### config.mk
export PLATFORM = asap7
export DESIGN_NAME = mul_div_unit
export DESIGN_NICKNAME = d
export VERILOG_FILES = /design/src/rtl/mdu_pkg.sv /design/src/rtl/mdu_div_step.sv /design/src/rtl/mul_div_unit.sv
export SDC_FILE = /design/constraint.sdc
export NUM_CORES = 1
export LEC_CHECK = 0
export ABC_AREA = 1
export BUFFER_PORTS_ARGS = -buffer_cell BUFx3_ASAP7_75t_R
export CORE_ASPECT_RATIO = 1.4
export CORE_MARGIN = 0.75
export CORE_UTILIZATION = 58
export CORNER = WC
export CTS_CLUSTER_SIZE = 16
export DETAILED_ROUTE_END_ITERATION = 8
export PLACE_DENSITY = 0.78
export SLEW_MARGIN = 20
export SYNTH_ARGS = -nofsm -noshare
export SYNTH_HDL_FRONTEND = slang
export SYNTH_SLANG_ARGS = --single-unit
export TNS_END_PERCENT = 50
### constraint.sdc
# times in ps, capacitances in fF
create_clock -name clk -period 870 [get_ports clk]
set_input_delay 174 -clock clk [delete_from_list [all_inputs] [get_ports clk]]
set_output_delay 174 -clock clk [all_outputs]
set_load 5 [all_outputs]
### src/rtl/mdu_pkg.sv
`default_nettype none
// ============================================================================
// Module   : mdu_pkg
// Brief    : Shared op codes and FSM state encoding for the multiply/divide
//            unit and the instruction decoder that feeds it.
// Revision : 1.0 - initial release
// ============================================================================
package mdu_pkg;

    // Op codes on the 3-bit op bus; 110/111 are reserved and ignored.
    localparam logic [2:0] MDU_MULT  = 3'b000;
    localparam logic [2:0] MDU_MULTU = 3'b001;
    localparam logic [2:0] MDU_DIV   = 3'b010;
    localparam logic [2:0] MDU_DIVU  = 3'b011;
    localparam logic [2:0] MDU_MTHI  = 3'b100;
    localparam logic [2:0] MDU_MTLO  = 3'b101;

    // Controller states: IDLE accepts work, CALC iterates, FIN writes HI/LO.
    typedef enum logic [1:0] {
        IDLE = 2'd0,
        CALC = 2'd1,
        FIN  = 2'd2
    } mdu_state_t;

endpackage : mdu_pkg
`default_nettype wire

### src/rtl/mdu_div_step.sv
`default_nettype none
// ============================================================================
// Module   : mdu_div_step
// Brief    : One combinational restoring-division iteration. Shifts the next
//            dividend bit into the partial remainder, and subtracts the
//            divisor when the subtraction does not go negative.
// Revision : 1.0 - initial release
// ============================================================================
module mdu_div_step #(
    parameter int WIDTH = 32
) (
    input  logic [WIDTH-1:0] i_rem,
    input  logic             i_dividend_bit,
    input  logic [WIDTH-1:0] i_divisor,
    output logic [WIDTH-1:0] o_rem_next,
    output logic             o_q_bit
);

    logic [WIDTH:0] w_partial;
    logic [WIDTH:0] w_diff;

    // Trial subtraction on WIDTH+1 bits. Both the kept and the restored result
    // are smaller than the divisor, so they always fit back into WIDTH bits.
    always_comb begin
        w_partial  = {i_rem, i_dividend_bit};
        w_diff     = w_partial - {1'b0, i_divisor};
        o_q_bit    = (w_partial >= {1'b0, i_divisor});
        o_rem_next = o_q_bit ? w_diff[WIDTH-1:0] : w_partial[WIDTH-1:0];
    end

endmodule : mdu_div_step
`default_nettype wire

### src/rtl/mul_div_unit.sv
`default_nettype none
// ============================================================================
// Module   : mul_div_unit
// Brief    : Iterative MULT/MULTU/DIV/DIVU with architectural HI/LO registers.
//            Signed ops run on magnitudes, and the sign is fixed up in FIN.
//            MTHI/MTLO write in a single cycle.
// Revision : 1.0 - initial release
// ============================================================================
module mul_div_unit
    import mdu_pkg::*;
#(
    parameter int WIDTH = 32
) (
    input  logic             clk,
    input  logic             reset,
    input  logic             start,
    input  logic [2:0]       op,
    input  logic [WIDTH-1:0] src_a,
    input  logic [WIDTH-1:0] src_b,
    input  logic             flush,
    output logic             busy,
    output logic             done,
    output logic [WIDTH-1:0] hi,
    output logic [WIDTH-1:0] lo
);

    localparam int             CNT_W  = $clog2(WIDTH) + 1;
    localparam logic [CNT_W-1:0] c_last = CNT_W'(WIDTH - 1);

    mdu_state_t          r_state;
    mdu_state_t          w_state_next;
    logic [CNT_W-1:0]    r_cnt;
    logic                r_is_div;
    logic                r_neg_res;    // product / quotient must be negated
    logic                r_neg_rem;    // remainder takes the dividend's sign
    logic                r_div_zero;
    logic [WIDTH-1:0]    r_opnd;       // multiplicand or divisor magnitude
    logic [WIDTH-1:0]    r_a_raw;      // dividend as issued, for divide-by-zero
    logic [2*WIDTH-1:0]  r_acc;        // {upper/remainder, lower/quotient}
    logic [WIDTH-1:0]    r_hi;
    logic [WIDTH-1:0]    r_lo;
    logic                r_done;

    logic                w_issue;
    logic                w_accept;
    logic                w_mthi;
    logic                w_mtlo;
    logic                w_signed;
    logic                w_a_neg;
    logic                w_b_neg;
    logic [WIDTH-1:0]    w_a_mag;
    logic [WIDTH-1:0]    w_b_mag;
    logic                w_op_div;
    logic [WIDTH:0]      w_mul_sum;
    logic [2*WIDTH-1:0]  w_mul_next;
    logic [WIDTH-1:0]    w_rem_next;
    logic                w_q_bit;
    logic [2*WIDTH-1:0]  w_div_next;
    logic [2*WIDTH-1:0]  w_prod;
    logic [WIDTH-1:0]    w_res_hi;
    logic [WIDTH-1:0]    w_res_lo;

    // Issue decode and operand conditioning. flush suppresses any issue.
    always_comb begin
        w_issue  = (r_state == IDLE) && start && !flush;
        w_accept = w_issue && !op[2];
        w_mthi   = w_issue && (op == MDU_MTHI);
        w_mtlo   = w_issue && (op == MDU_MTLO);
        w_signed = (op == MDU_MULT) || (op == MDU_DIV);
        w_op_div = (op == MDU_DIV) || (op == MDU_DIVU);
        w_a_neg  = w_signed && src_a[WIDTH-1];
        w_b_neg  = w_signed && src_b[WIDTH-1];
        w_a_mag  = w_a_neg ? -src_a : src_a;
        w_b_mag  = w_b_neg ? -src_b : src_b;
    end

    // Shift-add step: the low half holds the multiplier, which is consumed
    // LSB first, and the WIDTH+1-bit sum shifts into the top of the accumulator.
    always_comb begin
        w_mul_sum  = {1'b0, r_acc[2*WIDTH-1:WIDTH]}
                   + {1'b0, (r_acc[0] ? r_opnd : {WIDTH{1'b0}})};
        w_mul_next = {w_mul_sum, r_acc[WIDTH-1:1]};
    end

    mdu_div_step #(
        .WIDTH (WIDTH)
    ) u_div_step (
        .i_rem          (r_acc[2*WIDTH-1:WIDTH]),
        .i_dividend_bit (r_acc[WIDTH-1]),
        .i_divisor      (r_opnd),
        .o_rem_next     (w_rem_next),
        .o_q_bit        (w_q_bit)
    );

    // Restoring divide: dividend bits shift out of the top of the low half and
    // quotient bits shift in at the bottom.
    always_comb begin
        w_div_next = {w_rem_next, r_acc[WIDTH-2:0], w_q_bit};
    end

    // Final sign fix-up and the special case for a zero divisor.
    always_comb begin
        w_prod   = r_neg_res ? -r_acc : r_acc;
        w_res_hi = w_prod[2*WIDTH-1:WIDTH];
        w_res_lo = w_prod[WIDTH-1:0];
        if (r_is_div) begin
            if (r_div_zero) begin
                w_res_hi = r_a_raw;
                w_res_lo = {WIDTH{1'b1}};
            end else begin
                w_res_hi = r_neg_rem ? -r_acc[2*WIDTH-1:WIDTH] : r_acc[2*WIDTH-1:WIDTH];
                w_res_lo = r_neg_res ? -r_acc[WIDTH-1:0] : r_acc[WIDTH-1:0];
            end
        end
    end

    // Next-state logic: flush aborts from any busy state.
    always_comb begin
        w_state_next = r_state;
        unique case (r_state)
            IDLE: if (w_accept) w_state_next = CALC;
            CALC: begin
                if (flush)                w_state_next = IDLE;
                else if (r_cnt == c_last) w_state_next = FIN;
            end
            FIN:     w_state_next = IDLE;
            default: w_state_next = IDLE;
        endcase
    end

    // State register.
    always_ff @(posedge clk) begin
        if (reset) r_state <= IDLE;
        else       r_state <= w_state_next;
    end

    // Datapath, HI/LO, and the registered done pulse.
    always_ff @(posedge clk) begin
        if (reset) begin
            r_cnt      <= '0;
            r_is_div   <= 1'b0;
            r_neg_res  <= 1'b0;
            r_neg_rem  <= 1'b0;
            r_div_zero <= 1'b0;
            r_opnd     <= '0;
            r_a_raw    <= '0;
            r_acc      <= '0;
            r_hi       <= '0;
            r_lo       <= '0;
            r_done     <= 1'b0;
        end else begin
            r_done <= (r_state == FIN) && !flush;
            unique case (r_state)
                IDLE: begin
                    if (w_accept) begin
                        r_cnt      <= '0;
                        r_is_div   <= w_op_div;
                        r_neg_res  <= w_a_neg ^ w_b_neg;
                        r_neg_rem  <= w_a_neg;
                        r_div_zero <= (src_b == '0);
                        r_a_raw    <= src_a;
                        r_opnd     <= w_op_div ? w_b_mag : w_a_mag;
                        r_acc      <= {{WIDTH{1'b0}}, (w_op_div ? w_a_mag : w_b_mag)};
                    end else if (w_mthi) begin
                        r_hi <= src_a;
                    end else if (w_mtlo) begin
                        r_lo <= src_a;
                    end
                end
                CALC: begin
                    if (!flush) begin
                        r_acc <= r_is_div ? w_div_next : w_mul_next;
                        r_cnt <= r_cnt + CNT_W'(1);
                    end
                end
                FIN: begin
                    if (!flush) begin
                        r_hi <= w_res_hi;
                        r_lo <= w_res_lo;
                    end
                end
                default: ;
            endcase
        end
    end

    assign busy = (r_state == CALC) || (r_state == FIN);
    assign done = r_done;
    assign hi   = r_hi;
    assign lo   = r_lo;

endmodule : mul_div_unit
`default_nettype wire

# --- Yosys cells after proc, flatten, opt, wreduce, memory -nomap -nowiden ---
# Index checks and enable logic that the tools add are counted.
totals:
  register_bits: 205
  input_bits: 71
  output_inout_bits: 66
  word_cells: 93
classes:
  order_cmp: 1
  eq_ne: 15
  n_reduce_logical: 23
  bitwise: 1
  n_mux: 33
  addsub: 8
op_table:
  columns: ["operator", "count"]
  rows:
  - ["32-bit 2-to-1 mux", 19]
  - ["64-bit 2-to-1 mux", 4]
  - ["32-bit negation", 4]
  - ["32-bit case mux with 2 select lines", 2]
  - ["64-bit case mux with 2 select lines", 1]
  - ["64-bit negation", 1]
  - ["32-bit by 32-bit adder with 33-bit output", 1]
  - ["33-bit by 32-bit greater-or-equal comparator with 1-bit output", 1]
  - ["32-bit logical NOT", 1]
  - ["32-bit subtractor", 1]
  - ["2-bit inequality test (second input constant)", 7]
  - ["6-bit 2-to-1 mux", 2]
  - ["6-bit case mux with 2 select lines", 1]
  - ["1-bit logical AND", 8]
  - ["6-bit by 1-bit adder with 6-bit output (second input constant)", 1]
  - ["3-bit by 2-bit equality test with 1-bit output (second input constant)", 2]
  - ["3-bit equality test (second input constant)", 2]
  - ["6-bit by 5-bit equality test with 1-bit output (second input constant)", 1]
  - ["2-bit 2-to-1 mux", 3]
  - ["5-bit AND reduction", 1]
  - ["2-bit case mux with 2 select lines", 1]
  - ["2-bit AND reduction", 2]
  - ["4-bit AND reduction", 1]
  - ["2-bit nonzero test", 2]
  - ["other kinds (9)", 12]

# --- Logic depth before layout (Yosys ltp) ---
# Gate-level depths: netlist of run 1.
logic_depth:
  word_depth: 8
  depth_mapped: 16
  ltp_nobuf: 15

# --- Hierarchy ---
# Synthesis of run 1 repeated with hierarchy kept, for this count alone.
hier_totals:
  cells_unflattened: 3213
  area_unflattened_um2: 349.701
modules_own_cells:
  columns: ["module", "seq_area_each_um2", "area_each_um2", "instances", "cells_per_inst"]
  rows:
  - ["mul_div_unit", 59.778, 289.355, 1, 2627]
  - ["mdu_div_step", 0.000, 60.347, 1, 586]

# --- Worst setup path before layout of run 1 ---
# No wires, ideal clock.
synth_path:
  path_type: "reg2reg"
  startpoint: "register r_acc[0]"
  endpoint: "register r_acc[61]"
  required_ps: 840.1
  n_path_buf: 2
  path_slack_ps: 244.4
  path_stages_with_launch: 16
  arrival_time_ps: 595.8
  synth_period_minus_slack_ps: 625.6
  setup_time_ps: 29.9
  cell_sequence: "DFFHQNx1 BUFx4f BUFx3 NOR2x1 NAND2x1 FAx1 NAND3x1 AOI21x1 AOI21x1 OAI21x1 NAND2x2 NAND2x1 NAND2x1 AOI21x1 OAI21x1 AOI21x1"
synth_via:
  elab_chain_len: 5
synth_rtl:
  columns: ["item", "line", "source"]
  rows:
  - ["from (decl)", "mul_div_unit.sv:39", "logic [2*WIDTH-1:0] r_acc;"]
  - ["from (signal assigned)", "mul_div_unit.sv:163", "r_acc <= {{WIDTH{1'b0}}, (w_op_div ? w_a_mag : w_b_mag)};"]
  - ["from (signal assigned)", "mul_div_unit.sv:172", "r_acc <= r_is_div ? w_div_next : w_mul_next;"]
  - ["32-bit 2-to-1 mux", "mul_div_unit.sv:81", "+ {1'b0, (r_acc[0] ? r_opnd : {WIDTH{1'b0}})};"]
  - ["32-bit by 32-bit adder with 33-bit output", "mul_div_unit.sv:81", null]
  - ["64-bit 2-to-1 mux", "mul_div_unit.sv:172", null]
  - ["64-bit 2-to-1 mux", "mul_div_unit.sv:171", "if (!flush) begin"]
  - ["64-bit case mux with 2 select lines", "mul_div_unit.sv:153", "unique case (r_state)"]
# Every way passes these cells. The select of a mux whose other input is x is not followed.
# A chain may end at the register's enable or synchronous reset.

# --- Final worst setup path of run 1 ---
layout_path:
  startpoint: "register r_acc[0]"
  endpoint: "register r_acc[49]"
# The elaborated chain is that of the path after synthesis.

==> flow_summary.ini, run 1 <==
[yosys]
postSynthCellCount = 3271
syn_avg_cell_area_um2 = 0.108
synth.net_count = 3344
synth_top_flop_cell = DFFHQNx1
synth.largest_area_cell = DFFHQNx1
netlist_area_um2 = 353
synth_seq_cells = 205
synth.most_common_cell = INVx1
synth.top_cells.by_area = DFFHQNx1, AOI21x1, NAND2x1
synth_cell_types = 45
async_reset_ff_share_pct = 0
ys_seq_area_share_pct = 16.9
synth_top_area_share_pct = 16.9
ys_warn_count = 1
synth_commonest_cells = INVx1, NAND2x1, AO21x1

[worst_setup_path]
crit_buf_inv = 1
cp.required_ps = 965
cp_slowest_cell = BUFx2
cp_top_family = compound AO/OA/AOI/OAI gates
rrSetupSlack_ps = 132
setup.worst_path.class = register to register
start_kind = register
path_cells = BUFx2 -> NOR2x1 -> NAND2x1 -> FAx1 -> NAND3x1 -> AOI21x1 -> AOI21x1 -> OAI21x1 -> AOI21x1 -> OAI21x1 -> AOI21x1 -> OAI21x1 -> AOI21x1
critPathArrivalTime_ps = 832
path_max_fanout = 23
path_common_cell = AOI21x1
endpoint_kind = register
critPathMaxStageDelay_ps = 93

[clock_network]
cts_root_buffer = BUFx8
path_clk_slew_ps = 22
cts.sinks = 205
hold_buffers = 0
cts_tree = built
htree_levels = 1
cts_resized = 0
clk_latency_ps = 125
cts.path.max_buffers = 3
cts_setup_buffers = 0
cts_buffers = 16

[floorplanning]
die_y_um = 30.7
die_area_um2 = 687
initial_core_util_pct = 58.7
core_area_um2 = 602
die_w_um = 22.4
io_pins = 137
placementRows = 107

[placed_design]
preCtsSetupSlack_ps = 151
dpl.hpwl_um = 8720
routabilityCongestion = 0.663
io_buffers = 136

[timing]
clock_skew_ps = 12.5
hold_violations = 0
setup_slack_ps = 132
timing.hold.ws_ps = 76.9
fin_setup_tns_ps = 0
worst_slew_pin_slew_ps = 282
finalCritPeriodShare_pct = 84.8
relSlewSlack_pct = 11.9
rsz0062_at_grt = false
setup_violations = 0
period_needed_ps = 738
drv_slew = 0
fmax_mhz = 1360

[detailed_routing]
top_layer = M6
wl_m2_um = 3040
ant_nets = 0
wirelength_um = 10700
dr_wl_m4_um = 1140
via_count = 29600
wl_per_cell_um = 3.06
drc = 0
drt_iter0_drc = 495
via_per_inst = 8.43
dr_wl_m3_um = 5710
first_pass_iters = 4

[grt]
grt_max_degree = 75
grt_pass1_wl_um = 15500
track_usage_pct = 18.3
gr-total-overflow = 0
grt_pass1_vias = 26800

[flow_run]
cap_violations = 0

[power_and_ir_drop]
power_density_nw_per_um2 = 1850
peakVddDrop_v = 0.00115
leakage_nw = 5190

[layout]
diodes = 0
drive_gt1_share_pct = 25.2
area_growth_pct = 3.79
nets = 3361

[status]
status = finished clean

[hold_path]
hold_path_class = register to register
metal layers:
metal | vias up | global-route usage [%]
M2 | 15900 | 34.5
M6 | 0 | 0
M1 | 10800 | -
M7 | - | 0
M4 | 402 | 3.01
M5 | 2 | 8.98
M3 | 2476 | 41.8
through the flow:
step	util (%)	instance area (µm²)	std cells	power, mW
after global placement	59.6	359	3472	0.492
final	60.9	367	3507	0.680
after detailed placement	59.7	360	3476	0.494
after CTS	60.6	365	3499	0.673
after floorplan	-	353	3271	0.455
after global routing	60.9	367	3507	0.691
cells in the final DEF (no fill, tap or decap), types with 15 or more instances in the layout:
cell type / Yosys / layout
INVx1: 399 / 391
NAND2x1: 371 / 371
AO21x1: 339 / 339
NOR2x1: 326 / 326
AOI21x1: 314 / 314
OAI21x1: 259 / 259
OA21x2: 206 / 206
DFFHQNx1: 205 / 201
XOR2x2: 158 / 158
BUFx3: 34 / 143
AND2x2: 127 / 127
AND3x1: 86 / 86
OR3x1: 43 / 43
BUFx2: 139 / 41
XNOR2x2: 37 / 37
NAND3x1: 26 / 26
INVx2: 20 / 25
OAI22x1: 18 / 18
AND4x1: 17 / 17
AOI221x1: 17 / 17
AO22x1: 17 / 17
BUFx16f: 0 / 15
final timing paths:
check | cells after the start | from | endpoint
max | 13 | r_acc[0] | r_acc[49]
min | 1 | r_a_raw[5] | r_a_raw[5]
max reg2reg | 13 | r_acc[0] | r_acc[49]
min reg2reg | 1 | r_a_raw[5] | r_a_raw[5]
registers in the layout, summed over array words and instances, names as in the netlist:
register / cells
r_neg_res: 1
r_cnt: 6
r_div_zero: 1
done: 1
r_neg_rem: 1
hi: 32
r_a_raw: 32
r_is_div: 1
r_acc: 64
r_state: 2
lo: 32
r_opnd: 32
logic make-up (layout without fill, tap and decap cells):
logic type | Yosys count | in the layout | synth area share [%]
fa+ha+maj | 3 | 3 | 0.153
simple gates | 1046 | 1046 | 27.2
xor+xnor | 195 | 195 | 8.85
flops | 205 | 205 | 16.9
buf+inv | 621 | 643 | 10.1
compound gates | 1201 | 1201 | 36.8
worst reg2reg max path: stages (launching register included):
cell and delay [ps]:
DFFHQNx2 88, BUFx2 93, NOR2x1 80, NAND2x1 42, FAx1 51, NAND3x1 45
AOI21x1 45, AOI21x1 56, OAI21x1 56, AOI21x1 43, OAI21x1 24, AOI21x1 31
OAI21x1 27, AOI21x1 28
where the power goes:
group	internal, mW	leakage (nW)	switching, mW
sequential	0.235	537	0.0139
combinational	0.0936	4540	0.145
clock	0.101	116	0.0854
cell type report:
cell class | instances | area (µm²)
multi-input cells | 2445 | 258
fillers | 3313 | 235
flip-flops and latches | 205 | 59.9
inverters | 421 | 19.0
repair buffers | 199 | 18.4
well taps | 214 | 6.24
clock buffers | 23 | 5.50
(Power assumes the default switching activity.)
==> run 2, diff against run 1 <==
clock period = 710 ps   (was 870 ps; I/O delays follow)
==> run 2 against run 1 <==
  * Hold slack worse by 15 ps
  * Clock skew is 1.9 ps lower
  * Cell count is 1.3% higher
  * Global-route usage up 0.23 points
  * Core utilization is 0.57 points higher
  * Sequential cell count did not move
  * Critical path depth grew 1
  * Critical path type unchanged
==> flow_summary.ini, run 2 (synthesized netlist as in run 1, its figures left out) <==
[status]
status = finished clean

[placed_design]
dpl.hpwl_um = 8870
routabilityCongestion = 0.682
io_buffers = 136

[power_and_ir_drop]
swShare_pct = 36.0
power_frac_clock_pct = 27.5
p_int_uw = 531
leakage_nw = 5260
p_comb_share_pct = 36.2
p_seq_share_pct = 36.3
power_switching_uw = 302
peakVddDrop_v = 0.00152
power_density_nw_per_um2 = 2260

[timing]
relSlewSlack_pct = 22.8
drv_slew = 0
clock_skew_ps = 10.6
period_needed_ps = 674
worst_slew_pin_slew_ps = 247
finalCritPeriodShare_pct = 95.0
fin_setup_tns_ps = 0
setup_violations = 0
hold_violations = 0
fmax_mhz = 1480
rsz0062_at_grt = false

[floorplanning]
die_w_um = 22.4
io_pins = 137
initial_core_util_pct = 58.7
die_area_um2 = 687
placementRows = 107
die_y_um = 30.7
core_area_um2 = 602

[grt]
grt_max_degree = 79
track_usage_pct = 18.6
grt_pass1_vias = 26800
gr-total-overflow = 0
grt_pass1_wl_um = 15700

[detailed_routing]
drt_iter0_drc = 620
via_per_inst = 8.43
via_count = 29900
wirelength_um = 10900
drc = 0
first_pass_iters = 4
wl_per_cell_um = 3.07
ant_nets = 0

[hold_path]
min_delay_path_depth = 2
min_delay_worst_endpoint = r_a_raw[24]
hold_path_class = input port to register
min_from = src_a[24]

[layout]
diodes = 0
nets = 3405
utilization_pct = 61.5
largest_register_ffs = 64
multi_input_area_um2 = 258
regMostFlops = r_acc
final_cell_mix = INVx1, NAND2x1, AO21x1
area_growth_pct = 4.77
fillCellCount = 3353
seq_area_um2 = 59.9
final_common_cell = INVx1
drive_gt1_share_pct = 26.2

[clock_network]
cts_root_buffer = BUFx8
cts_setup_buffers = 0
cts_buffers = 16
htree_levels = 1
cts_resized = 0
cts_tree = built
cts.path.max_buffers = 3
path_clk_slew_ps = 20
cts.sinks = 205
clk_latency_ps = 124
hold_buffers = 0

[flow_run]
cap_violations = 0

[worst_setup_path]
setup.worst_path.class = register to register
r2r-end = r_acc[58]
rrSetupSlack_ps = 36
cp.required_ps = 818
critPathArrivalTime_ps = 782
reg2reg_depth = 14
r2r-start = r_acc[0]
start_kind = register
endpoint_kind = register
path_max_fanout = 18
[run 2: cell type report]
class,count,area share (%)
clock buffers,23,1.51
inverters,421,5.12
multi-input cells,2445,69.7
flip-flops and latches,205,16.2
well taps,214,1.69
repair buffers,243,5.87
[run 2: how the worst max path moves through the flow]
| stage | start | end | slack, ps | cells after the start |
|---|---|---|---|---|
| after floorplan | r_acc[0] | r_acc[61] | 84 | 15 |
| after global placement | r_acc[0] | r_acc[63] | 54 | 16 |
| after detailed placement | r_acc[0] | r_acc[55] | 47 | 16 |
| after CTS | r_acc[0] | r_acc[63] | 35 | 16 |
| after global routing | r_acc[0] | r_acc[58] | 12 | 14 |
| final | r_acc[0] | r_acc[58] | 36 | 14 |
[run 2: layer usage]
layer	routed length [µm]	part of all wire, %	up-vias	track usage (%)
M4	1150	11	386	2.57
M2	3120	29	16200	35.6
M1	-	-	10800	-
M5	855	7.8	6	9.25
M6	2	0.018	4	0
M3	5770	53	2458	42.0
M7	5	0.046	-	0
[run 2: power groups by stage]
| stage | Combinational [mW] | Sequential, mW | Clock [mW] |
|---|---|---|---|
| floorplan | 0.249 | 0.307 | 0 |
| global route | 0.311 | 0.304 | 0.236 |
| detailed placement | 0.297 | 0.312 | 0 |
| CTS | 0.297 | 0.304 | 0.228 |
| global placement | 0.294 | 0.311 | 0 |
| finish | 0.304 | 0.304 | 0.231 |
[run 2: worst max-delay path, cell delays in order, from the launching register on]
cell      delay (ps)
DFFHQNx2         128
INVx1             55
BUFx6f            53
AND3x1            53
NOR2x1            40
NAND2x1           49
NOR2x1            46
NAND2x1           43
NOR2x1            33
INVx1             21
NOR2x1            22
OAI21x1           26
AOI21x1           31
OAI21x1           30
AOI21x1           18
[run 2: stage by stage]
stage / power [mW] / area, µm² / instances / hold WS [ps] / setup WS [ps]
finish: 0.839 / 370 / 3551 / 62.3 / 35.8
floorplan: 0.556 / 353 / 3271 / 74.1 / 84.4
global placement: 0.605 / 363 / 3521 / 75.9 / 53.7
CTS: 0.829 / 368 / 3544 / 56.6 / 34.7
detailed placement: 0.608 / 363 / 3521 / 76.9 / 46.7
global route: 0.851 / 370 / 3551 / 57.5 / 12.0
==> run 3, diff against run 2 <==
CORE_ASPECT_RATIO = 0.8   (was 1.4)
==> run 3 against run 2 <==
  * Combinational power about the same
  * Power down 0.65%
  * Highest routed layer is now M6
  * Critical path depth up 1
  * Sequential power about the same
  * Die area about the same
==> flow_summary.ini, run 3 (synthesized netlist as in run 1, its figures left out) <==
[grt]
grt_pass1_wl_um = 15300
gr-total-overflow = 0
m3_usage_pct = 33.0
grt_max_degree = 82
use_m4_pct = 10.9
m2_usage_pct = 41.8
track_usage_pct = 17.9
grt_pass1_vias = 25900
top_usage_layer = M2

[clock_network]
cts_setup_buffers = 0
cts_tree = built
hold_buffers = 0
cts_root_buffer = BUFx8
cts_buffers = 16
cts.path.max_buffers = 3
clk_latency_ps = 124
path_clk_slew_ps = 23
htree_levels = 1
cts_resized = 0
cts.sinks = 205

[detailed_routing]
via_count = 29600
wl_per_cell_um = 2.97
first_pass_iters = 5
wirelength_um = 10500
wl_m2_um = 3440
drt_iter0_drc = 506
ant_nets = 0
via_per_inst = 8.37
dr_wl_m4_um = 2240
dr_wl_m3_um = 4620
drc = 0

[layout]
postLayoutCellArea_um2 = 368
final_common_cell = INVx1
final_cell_mix = INVx1, NAND2x1, AO21x1
largest_register_ffs = 64
regMostFlops = r_acc
nets = 3401
diodes = 0
drive_gt1_share_pct = 26.1
area_growth_pct = 4.26

[power_and_ir_drop]
leakage_nw = 5210
p_total_uw = 833
peakVddDrop_v = 0.00162
power_density_nw_per_um2 = 2260

[floorplanning]
io_pins = 137
die_y_um = 23.6
initial_core_util_pct = 58.7
core_area_um2 = 602
die_w_um = 29.1
die_area_um2 = 686
placementRows = 81

[worst_setup_path]
start_kind = register
setup.worst_path.class = register to register
endpoint_kind = register
critPathArrivalTime_ps = 785
cp.required_ps = 800
path_max_fanout = 25

[timing]
fmax_mhz = 1440
relSlewSlack_pct = 20.8
hold_violations = 0
worst_slew_pin_slew_ps = 253
finalCritPeriodShare_pct = 97.8
setup_violations = 0
clock_skew_ps = 11.1
fin_setup_tns_ps = 0
rsz0062_at_grt = false
period_needed_ps = 694
drv_slew = 0

[hold_path]
hold_path_class = input port to register

[placed_design]
routabilityCongestion = 0.667
dpl.hpwl_um = 8580
io_buffers = 136
placed_area_um2 = 363

[status]
status = finished clean

[flow_run]
cap_violations = 0
## run 3: cell count changes in the layout (fill, tap and decap cells not counted), moves of 3 or more
cell / delta
BUFx6f: +4
BUFx3: -9
BUFx12f: -3
BUFx2: +4
BUFx5: +3
BUFx10: -3
## run 3: metrics by stage
stage / hold WS, ps / utilization, % / cells / worst slack [ps]
after floorplan: 74.1 / - / 3271 / 84.4
after global routing: 58.3 / 61.2 / 3535 / 2.79
after detailed placement: 77.0 / 60.3 / 3513 / 53.9
final: 64.5 / 61.2 / 3535 / 16.0
after CTS: 60.2 / 61.2 / 3535 / 40.7
after global placement: 76.6 / 60.3 / 3513 / 65.4
## run 3: cell type report
cell class              instances  area (µm²)
multi-input cells            2445         258
fillers                      3237         234
flip-flops and latches        205        59.9
repair buffers                239        20.4
inverters                     421        19.0
well taps                     203        5.92
clock buffers                  22        5.42
## run 3: per-layer routing
| layer | share of wire (%) | up-vias |
|---|---|---|
| M5 | 1.8 | 19 |
| M2 | 33 | 15800 |
| M1 | - | 10800 |
| M6 | 0.13 | 0 |
| M4 | 21 | 214 |
| M7 | 0 | - |
| M3 | 44 | 2744 |
## run 3: final timing paths
path,from,endpoint,slack [ps],cells past startpoint
max,r_acc[0],r_acc[61],16,15
min reg2reg,r_a_raw[29],r_a_raw[29],78,1
max reg2reg,r_acc[0],r_acc[61],16,15
min,src_a[24],r_a_raw[24],65,2
## run 3: worst max-delay path: stages (launching register included)
cell      delay [ps]
DFFHQNx2         129
BUFx6f            59
BUFx5             74
OA21x2            46
NOR2x1            44
NAND2x1           43
NOR2x2            31
INVx1             20
NOR2x1            23
AND2x2            39
NAND2x2           18
NAND2x1           25
NAND2x1           17
AOI21x1           20
OAI21x1           20
AOI21x1           23
## run 3: report_power, final
group          total [mW]  internal (mW)  leakage [nW]  switching (mW)
clock network       0.227          0.123           115           0.104
logic               0.302          0.116          4560           0.182
registers           0.304          0.288           537          0.0153
